The PDK used here is IHP SG13G2 with a modified .lib file: the timing, capacitance and power values were changed, while the .lef, .gds and wire RC files are unchanged. All results below are for the modified .lib, and differ from what the original PDK gives.

--- src/rtl/alu_arbiter.sv ---
// Round-robin arbiter that shares one combinational ALU between NUM_REQ requesters
// and parks each result in a one-entry valid/ready response slot.
module alu_arbiter #(
  parameter int NUM_REQ = 2,
  parameter int OP_W    = 8,
  localparam int ID_W   = $clog2(NUM_REQ)
) (
  input  logic                    clk,
  input  logic                    n_reset,
  input  logic [NUM_REQ-1:0]      req_valid_i,
  output logic [NUM_REQ-1:0]      req_ready_o,
  input  logic [NUM_REQ*32-1:0]   req_rd_i,
  input  logic [NUM_REQ*32-1:0]   req_rs_i,
  input  logic [NUM_REQ*OP_W-1:0] req_op_i,
  output logic [31:0]             alu_rd_o,
  output logic [31:0]             alu_rs_o,
  output logic [OP_W-1:0]         alu_op_o,
  input  logic [31:0]             alu_result_i,
  input  logic                    alu_jump_now_i,
  output logic                    resp_valid_o,
  output logic [ID_W-1:0]         resp_id_o,
  output logic [31:0]             resp_result_o,
  output logic                    resp_jump_now_o,
  input  logic                    resp_ready_i,
  output logic [15:0]             ops_count_o
);

  logic            r_resp_valid;
  logic [ID_W-1:0] r_resp_id;
  logic [31:0]     r_resp_result;
  logic            r_resp_jump;
  logic [15:0]     r_ops_count;
  logic [ID_W-1:0] r_last_grant;

  logic            w_slot_free;
  logic            w_found;
  logic            w_grant;
  logic [ID_W-1:0] w_winner;

  assign w_slot_free = !r_resp_valid || resp_ready_i;
  assign w_grant     = w_slot_free && w_found;

  // Round-robin: indices above the last grant win first, then wrap to the low indices.
  always_comb begin
    w_found  = 1'b0;
    w_winner = '0;
    for (int i = 0; i < NUM_REQ; i++) begin
      if (!w_found && req_valid_i[i] && (ID_W'(i) > r_last_grant)) begin
        w_found  = 1'b1;
        w_winner = ID_W'(i);
      end
    end
    for (int i = 0; i < NUM_REQ; i++) begin
      if (!w_found && req_valid_i[i] && (ID_W'(i) <= r_last_grant)) begin
        w_found  = 1'b1;
        w_winner = ID_W'(i);
      end
    end
  end

  // Idle cycles present the all-zero NOP to the ALU.
  always_comb begin
    req_ready_o = '0;
    alu_rd_o    = '0;
    alu_rs_o    = '0;
    alu_op_o    = '0;
    for (int i = 0; i < NUM_REQ; i++) begin
      if (w_grant && (w_winner == ID_W'(i))) begin
        req_ready_o[i] = 1'b1;
        alu_rd_o       = req_rd_i[i*32 +: 32];
        alu_rs_o       = req_rs_i[i*32 +: 32];
        alu_op_o       = req_op_i[i*OP_W +: OP_W];
      end
    end
  end

  always_ff @(posedge clk or negedge n_reset) begin
    if (!n_reset) begin
      r_resp_valid  <= 1'b0;
      r_resp_id     <= '0;
      r_resp_result <= '0;
      r_resp_jump   <= 1'b0;
      r_ops_count   <= '0;
      r_last_grant  <= ID_W'(NUM_REQ - 1);
    end else if (w_grant) begin
      r_resp_valid  <= 1'b1;
      r_resp_id     <= w_winner;
      r_resp_result <= alu_result_i;
      r_resp_jump   <= alu_jump_now_i;
      r_ops_count   <= r_ops_count + 16'd1;
      r_last_grant  <= w_winner;
    end else if (resp_ready_i) begin
      r_resp_valid  <= 1'b0;
    end
  end

  assign resp_valid_o    = r_resp_valid;
  assign resp_id_o       = r_resp_id;
  assign resp_result_o   = r_resp_result;
  assign resp_jump_now_o = r_resp_jump;
  assign ops_count_o     = r_ops_count;

endmodule

--- config.mk ---
export PLATFORM = ihp-sg13g2
export DESIGN_NAME = alu_arbiter
export DESIGN_NICKNAME = d
export VERILOG_FILES = /design/src/rtl/alu_arbiter.sv
export SDC_FILE = /design/constraint.sdc
export NUM_CORES = 1
export LEC_CHECK = 0
export ABC_CLOCK_PERIOD_IN_PS = 4250
export BUFFER_PORTS_ARGS = -buffer_cell sg13g2_buf_2
export CAP_MARGIN = 20
export CORE_MARGIN = 22
export CORE_UTILIZATION = 30
export CTS_CLUSTER_DIAMETER = 30
export DETAILED_ROUTE_END_ITERATION = 7
export GPL_ROUTABILITY_DRIVEN = 0
export LIB_FILES = /design/modified/sg13g2_stdcell_typ_1p20V_25C.lib
export SLEW_MARGIN = 20
export SYNTH_ARGS = -nofsm -noshare
export SYNTH_HDL_FRONTEND = slang
export SYNTH_SLANG_ARGS = --single-unit
--- constraint.sdc ---
create_clock -name clk -period 4.25 [get_ports clk]
set_input_delay 1.275 -clock clk [delete_from_list [all_inputs] [get_ports clk]]
set_output_delay 1.275 -clock clk [all_outputs]
set_load 0.01 [all_outputs]
--- ihp-sg13g2_excerpts/config.mk ---
# Some lines of ihp-sg13g2/config.mk
# A value set with ?= is a default, which the design's own settings replace.
export DONT_USE_CELLS += \
sg13g2_lgcp_1 \
sg13g2_sighold \
sg13g2_slgcp_1 \
sg13g2_dfrbp_2
export MIN_ROUTING_LAYER    ?= Metal2
export MAX_ROUTING_LAYER    ?= Metal5
--- ihp-sg13g2_excerpts/tech.lef ---
# Some lines of ihp-sg13g2/lef/sg13g2_tech.lef
LAYER Metal2
  TYPE ROUTING ;
  DIRECTION VERTICAL ;
  PITCH 0.48 ;
  WIDTH 0.20 ;
END Metal2
LAYER Metal3
  TYPE ROUTING ;
  DIRECTION HORIZONTAL ;
  PITCH 0.42 ;
  WIDTH 0.20 ;
END Metal3
LAYER Metal4
  TYPE ROUTING ;
  DIRECTION VERTICAL ;
  PITCH 0.48 ;
  WIDTH 0.20 ;
END Metal4
LAYER Metal5
  TYPE ROUTING ;
  DIRECTION HORIZONTAL ;
  PITCH 0.42 ;
  WIDTH 0.20 ;
END Metal5
# Some lines of ihp-sg13g2/lef/sg13g2_stdcell.lef
SITE CoreSite
  CLASS CORE ;
  SIZE 0.48 BY 3.78 ;
END CoreSite
--- ihp-sg13g2_excerpts/setRC.tcl ---
# Some lines of ihp-sg13g2/setRC.tcl
# kohm/um and pF/um, for estimates until the routed wires are extracted.
set_layer_rc -layer Metal2 -resistance 2.53519E-03 -capacitance 1.69121E-04
set_layer_rc -layer Metal3 -resistance 1.54329E-03 -capacitance 1.82832E-04
set_layer_rc -layer Metal4 -resistance 6.31424E-04 -capacitance 1.66454E-04
set_layer_rc -layer Metal5 -resistance 6.84051E-04 -capacitance 8.57431E-05
set_wire_rc -signal -resistance 2.07259E-03 -capacitance 1.73072E-04
set_wire_rc -clock -resistance 2.48603E-03 -capacitance 1.44812E-04
--- ihp-sg13g2_excerpts/modified/cells.lib ---
/* modified .lib (not the original values) */
/* An excerpt, not the whole library; the values are the modified ones that the flow read. It holds,
   for a selection of cell families, the type with the most instances after synthesis of the first
   run. It also covers part of the worst setup path after synthesis of the first run. Some of that
   path's arcs have their delay table, with only the index points near the path's slews and loads.
   Where several tables fit an arc's edges, the slowest sets its delay; tables that set no delay on
   this path are left out. The other tables are samples, cut to their first index points. Other
   cells, attributes and tables are omitted. */
/* /design/modified/sg13g2_stdcell_typ_1p20V_25C.lib (modified) */
library (sg13g2_stdcell_typ_1p20V_25C) {
  delay_model : table_lookup;
  capacitive_load_unit (1,pf);
  leakage_power_unit : "1pW";
  time_unit : "1ns";
  voltage_unit : "1V";
  input_threshold_pct_fall : 50;
  input_threshold_pct_rise : 50;
  nom_voltage : 1.2;
  output_threshold_pct_fall : 50;
  output_threshold_pct_rise : 50;
  slew_lower_threshold_pct_fall : 20;
  slew_lower_threshold_pct_rise : 20;
  slew_upper_threshold_pct_fall : 80;
  slew_upper_threshold_pct_rise : 80;
  power_lut_template (POWER_7x7ds1) {
    variable_1 : input_transition_time;
    variable_2 : total_output_net_capacitance;
  }
  lu_table_template (TIMING_DELAY_7x7ds1) {
    variable_1 : input_net_transition;
    variable_2 : total_output_net_capacitance;
  }
  power_lut_template (passive_POWER_7x1ds1) {
    variable_1 : input_transition_time;
  }
  cell (sg13g2_a221oi_1) {
    area : 14.5152;
    cell_leakage_power : 220.998;
    pin (Y) {
      direction : "output";
      function : "!((A1*A2)+(B1*B2)+C1)";
      timing () {
        related_pin : "B2";
        timing_sense : negative_unate;
        timing_type : combinational;
        when : "(A1 * !A2 * B1 * !C1)";
        cell_rise (TIMING_DELAY_7x7ds1) {
          index_1 ("0.0186, 0.0966");
          index_2 ("0.001, 0.0234");
          values ( \
            "0.108409, 0.309969", \
            "0.13763, 0.340966" \
          );
        }
      }
    }
    pin (A1) {
      direction : "input";
      capacitance : 0.00332254;
    }
    pin (A2) {
      direction : "input";
      capacitance : 0.00336277;
    }
    pin (B1) {
      direction : "input";
      capacitance : 0.00327547;
    }
    pin (B2) {
      direction : "input";
      capacitance : 0.00338306;
    }
    pin (C1) {
      direction : "input";
      capacitance : 0.00319861;
    }
  }
  cell (sg13g2_and4_1) {
    area : 14.5152;
    cell_leakage_power : 322.047;
    pin (X) {
      direction : "output";
      function : "(A*B*C*D)";
      timing () {
        related_pin : "A";
        timing_sense : positive_unate;
        timing_type : combinational;
        cell_rise (TIMING_DELAY_7x7ds1) {
          index_1 ("0.0186, 0.0966, 0.174");
          index_2 ("0.001, 0.0234, 0.039");
          values ( \
            "0.103543, 0.178951, 0.220418", \
            "0.130913, 0.206946, 0.248339", \
            "0.153267, 0.230134, 0.271803" \
          );
        }
      }
    }
    pin (A) {
      direction : "input";
      capacitance : 0.00180103;
    }
    pin (B) {
      direction : "input";
      capacitance : 0.0018968;
    }
    pin (C) {
      direction : "input";
      capacitance : 0.0018933;
    }
    pin (D) {
      direction : "input";
      capacitance : 0.00189935;
    }
  }
  cell (sg13g2_buf_1) {
    area : 7.2576;
    cell_leakage_power : 119.142;
    pin (X) {
      direction : "output";
      function : "A";
      timing () {
        related_pin : "A";
        timing_sense : positive_unate;
        timing_type : combinational;
        cell_rise (TIMING_DELAY_7x7ds1) {
          index_1 ("0.0966, 0.174");
          index_2 ("0.0234, 0.039, 0.0648");
          values ( \
            "0.140274, 0.181302, 0.248809", \
            "0.160532, 0.201482, 0.269102" \
          );
        }
      }
    }
    pin (A) {
      direction : "input";
      capacitance : 0.00212759;
    }
  }
  cell (sg13g2_dfrbpq_1) {
    area : 48.9888;
    cell_leakage_power : 576.883;
    pin (Q) {
      direction : "output";
      function : "IQ";
      timing () {
        related_pin : "CLK";
        timing_sense : non_unate;
        timing_type : rising_edge;
        cell_rise (TIMING_DELAY_7x7ds1) {
          index_1 ("0.0186, 0.0966, 0.174");
          index_2 ("0.001, 0.0234");
          values ( \
            "0.203206, 0.288023", \
            "0.252048, 0.337613", \
            "0.285418, 0.370825" \
          );
        }
      }
    }
    pin (CLK) {
      direction : "input";
      capacitance : 0.00227114;
      internal_power () {
        rise_power (passive_POWER_7x1ds1) {
          index_1 ("0.0186, 0.0966, 0.174");
          values ( \
            "0.00784323, 0.00756895, 0.0075877" \
          );
        }
      }
    }
    pin (D) {
      direction : "input";
      capacitance : 0.00116409;
    }
    pin (RESET_B) {
      direction : "input";
      capacitance : 0.00417106;
    }
    ff (IQ,IQN) {
      clear : "RESET_B'";
      clocked_on : "CLK";
      next_state : "D";
    }
  }
  cell (sg13g2_inv_1) {
    area : 5.4432;
    cell_leakage_power : 93.8748;
    pin (Y) {
      direction : "output";
      function : "!(A)";
      timing () {
        related_pin : "A";
        timing_sense : negative_unate;
        timing_type : combinational;
        cell_rise (TIMING_DELAY_7x7ds1) {
          index_1 ("0.0186, 0.0966, 0.174");
          index_2 ("0.001, 0.0234");
          values ( \
            "0.0250889, 0.103574", \
            "0.0485967, 0.155402", \
            "0.0603403, 0.196457" \
          );
        }
      }
    }
    pin (A) {
      direction : "input";
      capacitance : 0.00237998;
    }
  }
  cell (sg13g2_mux2_1) {
    area : 18.144;
    cell_leakage_power : 463.117;
    pin (X) {
      direction : "output";
      function : "(!S*A0)+(S*A1)";
      timing () {
        related_pin : "A0";
        timing_sense : positive_unate;
        timing_type : combinational;
        cell_rise (TIMING_DELAY_7x7ds1) {
          index_1 ("0.0186, 0.0966");
          index_2 ("0.001, 0.0234");
          values ( \
            "0.0948702, 0.179673", \
            "0.137516, 0.222718" \
          );
        }
      }
      internal_power () {
        related_pin : "S";
        rise_power (POWER_7x7ds1) {
          index_1 ("0.0186, 0.0966, 0.174");
          index_2 ("0.001, 0.0234");
          values ( \
            "0.00835063, 0.00870078", \
            "0.0082666, 0.00859899", \
            "0.00823789, 0.00850515" \
          );
        }
      }
    }
    pin (A0) {
      direction : "input";
      capacitance : 0.00222444;
    }
    pin (A1) {
      direction : "input";
      capacitance : 0.00230769;
    }
    pin (S) {
      direction : "input";
      capacitance : 0.00404025;
    }
  }
  cell (sg13g2_nand2_1) {
    area : 7.2576;
    cell_leakage_power : 80.4331;
    pin (Y) {
      direction : "output";
      function : "!(A*B)";
      timing () {
        related_pin : "B";
        timing_sense : negative_unate;
        timing_type : combinational;
        cell_fall (TIMING_DELAY_7x7ds1) {
          index_1 ("0.0966, 0.174");
          index_2 ("0.001, 0.0234");
          values ( \
            "0.0758119, 0.209626", \
            "0.0939434, 0.249376" \
          );
        }
      }
    }
    pin (A) {
      direction : "input";
      capacitance : 0.00251076;
    }
    pin (B) {
      direction : "input";
      capacitance : 0.00259096;
    }
  }
  cell (sg13g2_nand2b_1) {
    area : 9.072;
    pin (Y) {
      direction : "output";
      function : "!(!A_N*B)";
      timing () {
        related_pin : "B";
        timing_sense : negative_unate;
        timing_type : combinational;
        cell_fall (TIMING_DELAY_7x7ds1) {
          index_1 ("0.0186, 0.0966");
          index_2 ("0.001, 0.0234");
          values ( \
            "0.0480764, 0.168283", \
            "0.0776848, 0.213317" \
          );
        }
      }
    }
    pin (A_N) {
      direction : "input";
      capacitance : 0.0019507;
    }
    pin (B) {
      direction : "input";
      capacitance : 0.00263207;
    }
  }
  cell (sg13g2_nor2_1) {
    area : 7.2576;
    cell_leakage_power : 85.4112;
    pin (Y) {
      direction : "output";
      function : "!(A+B)";
      timing () {
        related_pin : "A";
        timing_sense : negative_unate;
        timing_type : combinational;
        cell_rise (TIMING_DELAY_7x7ds1) {
          index_1 ("0.0186, 0.0966, 0.174");
          index_2 ("0.001, 0.0234, 0.039");
          values ( \
            "0.0419479, 0.172917, 0.262696", \
            "0.0656106, 0.20404, 0.294121", \
            "0.078468, 0.231196, 0.322426" \
          );
        }
      }
    }
    pin (A) {
      direction : "input";
      capacitance : 0.0022197;
    }
    pin (B) {
      direction : "input";
      capacitance : 0.00213091;
    }
  }
  cell (sg13g2_o21ai_1) {
    area : 9.072;
    cell_leakage_power : 233.018;
    pin (Y) {
      direction : "output";
      function : "!((A1+A2)*B1)";
      timing () {
        related_pin : "B1";
        timing_sense : negative_unate;
        timing_type : combinational;
        when : "(!A1 * A2)";
        cell_rise (TIMING_DELAY_7x7ds1) {
          index_1 ("0.0186, 0.0966, 0.174");
          index_2 ("0.001, 0.0234, 0.039");
          values ( \
            "0.0369579, 0.146447, 0.220173", \
            "0.0704887, 0.207631, 0.28296", \
            "0.0881423, 0.258664, 0.340164" \
          );
        }
      }
      internal_power () {
        related_pin : "B1";
        rise_power (POWER_7x7ds1) {
          index_1 ("0.0186, 0.0966");
          index_2 ("0.001, 0.0234");
          values ( \
            "0.00113925, 0.00148473", \
            "0.00103608, 0.00132595" \
          );
        }
      }
    }
    pin (A1) {
      direction : "input";
      capacitance : 0.00259609;
    }
    pin (A2) {
      direction : "input";
      capacitance : 0.00257226;
    }
    pin (B1) {
      direction : "input";
      capacitance : 0.00247142;
    }
  }
  cell (sg13g2_xnor2_1) {
    area : 14.5152;
    cell_leakage_power : 387.586;
    pin (Y) {
      direction : "output";
      function : "!(A^B)";
      timing () {
        related_pin : "A";
        timing_sense : non_unate;
        timing_type : combinational;
        cell_rise (TIMING_DELAY_7x7ds1) {
          index_1 ("0.0186, 0.0966");
          index_2 ("0.001, 0.0234");
          values ( \
            "0.0582038, 0.199464", \
            "0.0876734, 0.233884" \
          );
        }
      }
    }
    pin (A) {
      direction : "input";
      capacitance : 0.0062964;
    }
    pin (B) {
      direction : "input";
      capacitance : 0.00569891;
    }
  }
}
Results with the modified .lib:
Word-level counts from Yosys, hierarchy flattened
Index checks and enable logic that the tools add are counted.
W data, S select, Z words.

storage, ports and cells
  bits in latches = 0
  output and inout bits = 125
  bits in read-only memories = 0
  RAM bits = 0
  register bits = 52
  bits of input ports = 182
  memories = 0
  word-level logic and storage cells = 37

operators by class
  bitwise operators = 1
  $mul = 0
  reductions and logical operators = 12
  multiplexer cells = 15
  order comparisons = 2
  div/mod/pow operators = 0
  equal/unequal tests = 0
  shifts and indexed selects = 0
  $add $sub $neg = 1

operators by type and width
  operator                 number
  $mux W32                 4
  $add A16 B1 Y16 const B  1
  $mux W8                  2
  $mux W1                  9
  $logic_and A1 B1 Y1      7
  $logic_not A1 Y1         3
  $reduce_bool A2 Y1       1
  $gt A1 B1 Y1 const A     1
  $le A1 B1 Y1 const A     1
  $logic_or A1 B1 Y1       1
  $not A1 Y1               1

Depth between registers and ports, before layout
Gate-level depths: netlist of the first run.

  depth after elaboration = 14
  gate-level depth with buffers = 6
  depth with buffers taken out = 4

Least setup slack after synthesis of the first run
OpenSTA, ideal clock, no wires.

  kind = in2out
  start point = input req_valid_i[0]
  end point = output alu_op_o[1]
  setup slack = 0.990 ns
  data arrival time = 1.985 ns
  buffers on the path = 2
  data required time = 2.975 ns
  cell stages on the path = 6
  cells stage by stage = nand2b_1 > a221oi_1 > buf_1 > buf_1 > nand2_1 > o21ai_1

on the way
  cells in the longest elaborated chain, start to end = 10
  elaborated cells on any way between the ends = 14
  those cells by class = 6 x mux; 1 x bitwise; 7 x reduce/logical

RTL lines
  what                                               line    source
  from (decl)                                        10      input logic [NUM_REQ-1:0] req_valid_i,
  $logic_and A1 B1 Y1 (*)                            54      if (!w_found && req_valid_i[i] && (ID_W'(i) <= r_last_grant)) begin
  $mux W1                                            54
  $logic_not A1 Y1                                   54
  $logic_and A1 B1 Y1 (2 in series)                  54
  $mux W1                                            54
  $logic_and A1 B1 Y1 or $not A1 Y1 (tied branches)  41, 68
  $logic_and A1 B1 Y1                                68      if (w_grant && (w_winner == ID_W'(i))) begin
  $mux W8                                            68
  $mux W8 (*)                                        68
  to (decl)                                          17      output logic [OP_W-1:0] alu_op_o,

Every way passes the cells marked *; elsewhere a longest branch is shown, timed or not.

Worst setup path after layout of the first run
  start point = input req_valid_i[0]
  end point = output alu_rd_o[29]

on the way
  cells in the longest elaborated chain, start to end = 10
  elaborated cells on any way between the ends = 14
  those cells by class = 6 x mux; 1 x bitwise; 7 x reduce/logical

RTL lines
  what                                               line    source
  $logic_and A1 B1 Y1 (*)                            54
  $mux W1                                            54
  $logic_not A1 Y1                                   54
  $logic_and A1 B1 Y1 (2 in series)                  54
  $mux W1                                            54
  $logic_and A1 B1 Y1 or $not A1 Y1 (tied branches)  41, 68
  $logic_and A1 B1 Y1                                68
  $mux W32                                           68
  $mux W32 (*)                                       68
  to (decl)                                          15      output logic [31:0] alu_rd_o,

Marked as above.

Cells and area after synthesis of the first run, for the excerpt's cell types
instances and area
  cell type        number  area (µm²)
  nand2_1          78      566.1
  inv_1            76      413.7
  o21ai_1          74      671.3
  dfrbpq_1         52      2547.4
  mux2_1           33      598.8
  buf_1            16      116.1
  xnor2_1          12      174.2
  nand2b_1         2       18.1
  nor2_1           2       14.5
  a221oi_1         1       14.5
  and4_1           1       14.5
  other types (9)  26      281.2
  total            373     5430.5

Cell delays on the worst setup path before layout of the first run
OpenSTA, ideal clock, no wires.

launch
  kind = in2out
  input arrival = 1.2750 ns

arcs
  cell type  pins   transitions  input transition (ns)  load (pF)  cell delay (ns)
  nand2b_1   B->Y   rise->fall   0.0000                 0.0058     0.0660
  a221oi_1   B2->Y  fall->rise   0.0619                 0.0043     0.1546
  buf_1      A->X   rise->rise   0.1262                 0.0251     0.1525
  buf_1      A->X   rise->rise   0.1044                 0.0269     0.1516
  nand2_1    B->Y   rise->fall   0.1112                 0.0024     0.0879
  o21ai_1    B1->Y  fall->rise   0.0472                 0.0100     0.0973

end of the path
  data arrival time = 1.9848 ns
  data required time = 2.9750 ns
  setup slack = 0.9902 ns

Results with the modified .lib:
==> impl_metrics.csv, run 1 <==
group,metric,value,unit
clock_tree,cts_tree,"done",
final_layout,drive_gt1_share,44.5,%
global_routing,grt_pass1_vias,3805,
pwr,p_leak,1070,nW
routing,postRouteAntennaNets,0,
timing,layout_min_cycle_time,3690,ps
routing,drtPass1Iterations,4,
worst_setup_path,startpoint_type,"input pin",
clock_tree,ctsHoldBuffers,0,
global_routing,grt_start_max_net_pins,9,
worst_setup_path,slowest_stage,"a221oi_1",
global_routing,grt_util_all_layers,9.02,%
routing,drc_errors,0,
floorplan,start_util,30.5,%
pwr,sw_frac_of_total,28.2,%
routing,routed_via_density,5.16,
pwr,power_density,121,nW/um2
floorplan,die_h,179,um
floorplan,nWellTaps,0,
final_layout,instances_no_fill,717,
worst_setup_path,crit_path_start,"req_valid_i[0]",
final_layout,nNetsFinal,897,
clock_tree,cts_buffers,9,
worst_setup_path,critical_path_class,"input pin to output pin",
run,maxCapViolations,0,
clock_tree,ctsResizeCount,0,
global_routing,grt_pass1_wl,30500,um
clock_tree,htreeDepth,3,
clock_tree,clk_pin_slew,40,ps
logic_synthesis,synth_warnings,1,
final_layout,n_antenna_cell,0,
timing,post-route-period-util,86.9,%
timing,slew_headroom,84.9,%
routing,vias,3701,
timing,setup_slack,558,ps
logic_synthesis,yosysSeqAreaShare,46.9,%
worst_setup_path,crit_fanout,8,
logic_synthesis,synth-seq-cells,52,
routing,wl_per_cell,30.1,um
logic_synthesis,synth_area,5430,um2
hold_path,min_from,"ops_count_o[15]$_DFFE_PN0P_",
timing,finalSetupViolCount,0,
routing,routed_wl,21600,um
placement,hpwl,19200,um
final_layout,stdcell_area,8560,um2
timing,fmax,0.271,GHz
placement,placedInstanceArea,8410,um2
global_routing,gr-total-overflow,0,
worst_setup_path,worst_ep_required_time,2970,ps
timing,slew_viol_final,0,
placement,dp.cells,704,
worst_setup_path,arrival,2420,ps
logic_synthesis,synth_cell_types,20,
logic_synthesis,postSynthCellCount,373,
hold_path,worst_hold_path_type,"flop to flop",
logic_synthesis,synth_fp_nets,555,
timing,drv_fanout,0,
worst_setup_path,r2r-start,"resp_valid_o$_DFFE_PN0P_",
floorplan,rows,35,
global_routing,antenna_found_initial,0,
placement,dp_slack,531,ps
clock_tree,postCtsSetupRepairBufs,0,
timing,rsz0062_at_grt,"false",
run_status,status,"completed",
logic_synthesis,syn_avg_cell_area,14.6,um2
clock_tree,tritoncts_num_sinks,52,
pwr,share_comb_of_total_power,29.6,%
pwr,internal_power,0.000746,W
clock_tree,clock_path_buffers,2,
worst_setup_path,path_cells,"buf_2, nand2b_1, a221oi_1, buf_1, buf_1, buf_1, nand2_1, o21ai_1, buf_2",
pwr,clkPwrFrac,15.2,%
worst_setup_path,worst_path_largest_cell_delay,170,ps
timing,finalHoldViolations,0,
timing,setup_tns,0,ps
worst_setup_path,crit_top_cell,"buf_1",
placement,port_buffers,306,
pwr,seqPwrFrac,55.2,%
final_layout,syn2layout_area_growth,57.7,%
timing,clock_skew,3.14,ps
floorplan,die-area,31900,um2
worst_setup_path,end_kind,"output pin",
floorplan,die_w,179,um
floorplan,num_io_pins,307,
clock_tree,cts-root-buf,"buf_4",
pwr,peakVddDrop,3.75,mV
timing,worst_pin_slew,378,ps
routing,initialDrtViolationCount,233,
floorplan,core-area,17800,um2
pwr,switchingPower,0.000293,W
clock_tree,clk_latency,210,ps
-- registers in the layout, indices dropped and copies added (netlist names) --
signal and count:
resp_result_o 32, ops_count_o 16, r_last_grant 1, resp_valid_o 1
resp_jump_now_o 1, resp_id_o 1
-- cell usage in the layout, fill, tap and decap left out, types with 4 or more instances in the layout --
cell        n
xnor2_1    12
buf_2     306
nand3_1     8
buf_1      43
nand4_1     4
o21ai_1    74
mux2_1     33
nand2_1    78
xor2_1      4
buf_4      11
dfrbpq_1   52
inv_1      80
-- cells by family (layout without fill, tap and decap cells) --
group                  count (synthesis)  in the layout  synth area share [%]
flip-flops                            52             52                  46.9
AO/OA/AOI/OAI                         75             75                  12.6
AND/OR/NAND/NOR                      100            100                  14.6
XOR/XNOR                              16             16                  4.28
buffers and inverters                 97            441                  10.6
multiplexers                          33             33                  11.0
-- metal layers --
metal / vias to the layer above / track usage [%] / part of all wire (%) / wire, um
Metal3: 107 / 12.3 / 38 / 8130
Metal2: 1690 / 25.4 / 59 / 12600
Metal4: 2 / 0 / 3.5 / 762
Metal1: 1902 / - / - / -
Metal5: - / 0 / 0.31 / 67
-- power groups by stage --
stage	clock [W]	combinational, W	sequential [W]
4_1_cts	0.000166	0.000312	0.000574
3_5_place_dp	0	0.000310	0.000579
3_3_place_gp	0	0.000304	0.000576
5_1_grt	0.000184	0.000338	0.000581
6_report	0.000159	0.000308	0.000574
2_1_floorplan	0	0.000106	0.000587
-- final cells by class --
class | instances | area [um2]
clock inverter | 4 | 21.8
multi-input combinational | 224 | 2310
fill | 1111 | 9220
clock buffer | 9 | 131
timing repair buffer | 352 | 3140
inverter | 76 | 414
sequential | 52 | 2550
-- synth_stat cells --
master / n / area share, %
mux2_1: 33 / 11
nor2_1: 2 / 0.27
buf_2: 5 / 0.84
buf_1: 16 / 2.1
xnor2_1: 12 / 3.2
and4_1: 1 / 0.27
nand3_1: 8 / 1.3
a221oi_1: 1 / 0.27
and2_1: 1 / 0.17
nor3_1: 1 / 0.17
xor2_1: 4 / 1.1
nor4_2: 1 / 0.40
and3_1: 1 / 0.23
nor2b_1: 1 / 0.17
nand4_1: 4 / 0.80
nand2_1: 78 / 10
inv_1: 76 / 7.6
nand2b_1: 2 / 0.33
dfrbpq_1: 52 / 47
o21ai_1: 74 / 12
-- through the flow --
step	total power [W]	util [%]	hold WS (ps)
floorplan	0.000693	-	362
global placement	0.000879	47.3	344
detailed placement	0.000889	47.3	349
CTS	0.00105	48.2	364
global route	0.00110	48.2	384
finish	0.00104	48.2	355
-- worst max-delay path: cells and delay by family --
family / cells / cell delay (ps)
buf+inv: 5 / 680
compound gates: 2 / 260
simple gates: 2 / 210
-- worst paths after layout --
check	depth (start not counted)	endpoint	slack (ps)
hold reg to reg	1	ops_count_o[15]$_DFFE_PN0P_	360
max in group asynchronous	4	resp_result_o[16]$_DFFE_PN0P_	2310
min in group asynchronous	1	resp_result_o[13]$_DFFE_PN0P_	1280
setup reg to reg	5	resp_result_o[5]$_DFFE_PN0P_	2800
hold / removal	1	ops_count_o[15]$_DFFE_PN0P_	360
setup / recovery	9	alu_rd_o[29]	560
(Power assumes the default switching activity.)
==> inputs of run 2 (changes only) <==
--- a/config.mk
+++ b/config.mk
@@ -5,15 +5,17 @@
 export SDC_FILE = /design/constraint.sdc
 export NUM_CORES = 1
 export LEC_CHECK = 0
+export ABC_AREA = 1
 export ABC_CLOCK_PERIOD_IN_PS = 4250
 export BUFFER_PORTS_ARGS = -buffer_cell sg13g2_buf_2
 export CAP_MARGIN = 20
 export CORE_MARGIN = 22
-export CORE_UTILIZATION = 30
+export CORE_UTILIZATION = 43
 export CTS_CLUSTER_DIAMETER = 30
 export DETAILED_ROUTE_END_ITERATION = 7
 export GPL_ROUTABILITY_DRIVEN = 0
 export LIB_FILES = /design/modified/sg13g2_stdcell_typ_1p20V_25C.lib
+export PLACE_DENSITY = 0.88
 export SLEW_MARGIN = 20
 export SYNTH_ARGS = -nofsm -noshare
 export SYNTH_HDL_FRONTEND = slang
Results with the modified .lib:
==> impl_metrics.csv, run 2 <==
group,metric,value,unit
timing,drv_fanout,0,
timing,slew_viol_final,0,
logic_synthesis,yosysMostFrequentCell,"inv_1",
worst_setup_path,r2r-start,"resp_valid_o$_DFFE_PN0P_",
worst_setup_path,startpoint_type,"input pin",
worst_setup_path,r2r_slack,2420,ps
final_layout,n_antenna_cell,0,
worst_setup_path,reg2regPathDepth,9,
final_layout,instances_no_fill,724,
routing,wl_per_cell,31.0,um
timing,setup_tns,0,ps
placement,port_buffers,306,
routing,drtPass1Iterations,4,
floorplan,nWellTaps,0,
global_routing,grt_pass1_wl,30800,um
logic_synthesis,synth_cell_types,19,
pwr,p_leak,474,nW
global_routing,grt.busiest_layer,"Metal2",
clock_tree,ctsResizeCount,0,
worst_setup_path,critical_path_class,"input pin to output pin",
clock_tree,htreeDepth,3,
worst_setup_path,crit_fanout,8,
routing,postRouteAntennaNets,0,
floorplan,core-area,12400,um2
floorplan,rows,29,
final_layout,largest_reg_flops,32,
logic_synthesis,postSynthCellCount,387,
timing,worst_pin_slew,323,ps
floorplan,die_w,157,um
timing,rsz0062_at_grt,"false",
logic_synthesis,yosysSeqAreaShare,46.5,%
floorplan,start_util,44.3,%
routing,drc_errors,0,
clock_tree,tritoncts_num_sinks,52,
timing,clock_skew,4.53,ps
final_layout,stdcell_area,8550,um2
floorplan,die_h,157,um
worst_setup_path,worst_ep_required_time,2970,ps
floorplan,num_io_pins,307,
clock_tree,clk_latency,210,ps
final_layout,drive_gt1_share,45.4,%
logic_synthesis,ys_top_cells_by_count,"inv_1 (88), nand2_1 (75), o21ai_1 (73), dfrbpq_1 (52), mux2_1 (33)",
placement,hpwl,20400,um
clock_tree,ctsHoldBuffers,0,
pwr,power_density,120,nW/um2
clock_tree,cts_tree,"done",
timing,finalSetupViolCount,0,
clock_tree,clock_path_buffers,2,
logic_synthesis,synth_warnings,1,
clock_tree,cts_buffers,9,
timing,slew_headroom,87.1,%
worst_setup_path,arrival,2670,ps
floorplan,die-area,24600,um2
clock_tree,clk_pin_slew,40,ps
logic_synthesis,syn_avg_cell_area,14.2,um2
logic_synthesis,synth-seq-cells,52,
global_routing,antenna_found_initial,0,
global_routing,grt_use_metal2,33.6,%
timing,post-route-period-util,92.9,%
global_routing,grt_pass1_vias,3771,
routing,vias,3871,
logic_synthesis,synth_area,5480,um2
final_layout,syn2layout_area_growth,55.9,%
routing,routed_wl,22400,um
pwr,total_power,0.00103,W
global_routing,use_metal3,15.7,%
logic_synthesis,yosys.area.top_type,"dfrbpq_1",
hold_path,worst_hold_path_type,"flop to flop",
logic_synthesis,synth_area_leaders,"dfrbpq_1 (46%), o21ai_1 (12%), mux2_1 (11%)",
worst_setup_path,crit_end,"alu_rd_o[16]",
placement,dp.cells,711,
logic_synthesis,ys.flop_type,"dfrbpq_1",
final_layout,layout_commonest_cell,"buf_2",
run_status,status,"completed",
global_routing,gr-total-overflow,0,
global_routing,grt_util_all_layers,12.1,%
pwr,peakVddDrop,1.83,mV
global_routing,metal4_usage,1.24,%
global_routing,grt_start_max_net_pins,9,
final_layout,num-fill-cells,626,
clock_tree,postCtsSetupRepairBufs,0,
clock_tree,cts-root-buf,"buf_4",
final_layout,mostFrequentLayoutCells,"buf_2 (310), inv_1 (92), nand2_1 (75)",
timing,fmax,0.253,GHz
routing,routed_via_density,5.35,
run,maxCapViolations,0,
hold_path,min_path_cells,2,
routing,initialDrtViolationCount,191,
final_layout,nNetsFinal,904,
worst_setup_path,end_kind,"output pin",
worst_setup_path,regToRegEndpoint,"ops_count_o[15]$_DFFE_PN0P_",
timing,layout_min_cycle_time,3950,ps
logic_synthesis,synth_fp_nets,569,
timing,finalHoldViolations,0,
logic_synthesis,synth_top_cell_area_share,46.5,%
placement,placedInstanceArea,8400,um2
worst_setup_path,crit_path_start,"req_valid_i[1]",
-- run 2: cell types whose count changed in the layout (fill, tap and decap cells not counted), moves of 4 or more --
cell | previous run | this run
inv_1 | 80 | 92
nor2_1 | 2 | 12
buf_1 | 43 | 34
a21oi_1 | 0 | 7
nand3_1 | 8 | 2
buf_2 | 306 | 310
nand4_1 | 4 | 0
xnor2_1 | 12 | 8
-- run 2: cells by family after synthesis --
family / count (synthesis) / synth area share (%)
flops: 52 / 46.5
mux: 33 / 10.9
buf+inv: 111 / 11.9
simple gates: 101 / 14.8
xor+xnor: 10 / 2.65
compound gates: 80 / 13.2
-- run 2: worst min path at each step --
stage                     slack, ps                    endpoint                        from
final                           370  ops_count_o[8]$_DFFE_PN0P_  ops_count_o[8]$_DFFE_PN0P_
after global routing            390  ops_count_o[5]$_DFFE_PN0P_  ops_count_o[5]$_DFFE_PN0P_
after CTS                       370  ops_count_o[8]$_DFFE_PN0P_  ops_count_o[8]$_DFFE_PN0P_
after detailed placement        360  ops_count_o[8]$_DFFE_PN0P_  ops_count_o[8]$_DFFE_PN0P_
after global placement          350  ops_count_o[8]$_DFFE_PN0P_  ops_count_o[8]$_DFFE_PN0P_
after floorplan                 350    r_last_grant$_DFFE_PN1P_    r_last_grant$_DFFE_PN1P_
-- run 2: through the flow --
| stage | util [%] | hold slack, ps | setup WS (ps) |
|---|---|---|---|
| final | 69.1 | 368 | 301 |
| after global routing | 69.1 | 391 | 51.7 |
| after CTS | 69.1 | 374 | 251 |
| after detailed placement | 67.9 | 358 | 254 |
| after global placement | 67.9 | 346 | 429 |
| after floorplan | - | 347 | 901 |
-- run 2: layer usage --
layer	share of wire [%]	wire [um]
Metal2	56	12500
Metal3	37	8310
Metal4	7.2	1610
Metal5	0.22	50
-- run 2: critical path: stages --
cell and delay (ps):
buf_2 60, nor2_1 40, nor2_1 260, nand2_1 300
buf_2 160, buf_2 110, buf_1 130, o21ai_1 190
buf_2 130
-- run 2: layout make-up --
cell class / count / area [um2] / area share (%)
clock buffers: 9 / 131 / 1.53
clock inverters: 4 / 21.8 / 0.255
inverters: 91 / 508 / 5.94
multi-input cells: 224 / 2280 / 26.7
flip-flops and latches: 52 / 2550 / 29.8
repair buffers: 344 / 3060 / 35.8
-- run 2: report_power, final --
group          switching, W  internal (W)
Combinational      0.000166      0.000144
Sequential        0.0000346      0.000533
Clock             0.0000862     0.0000648
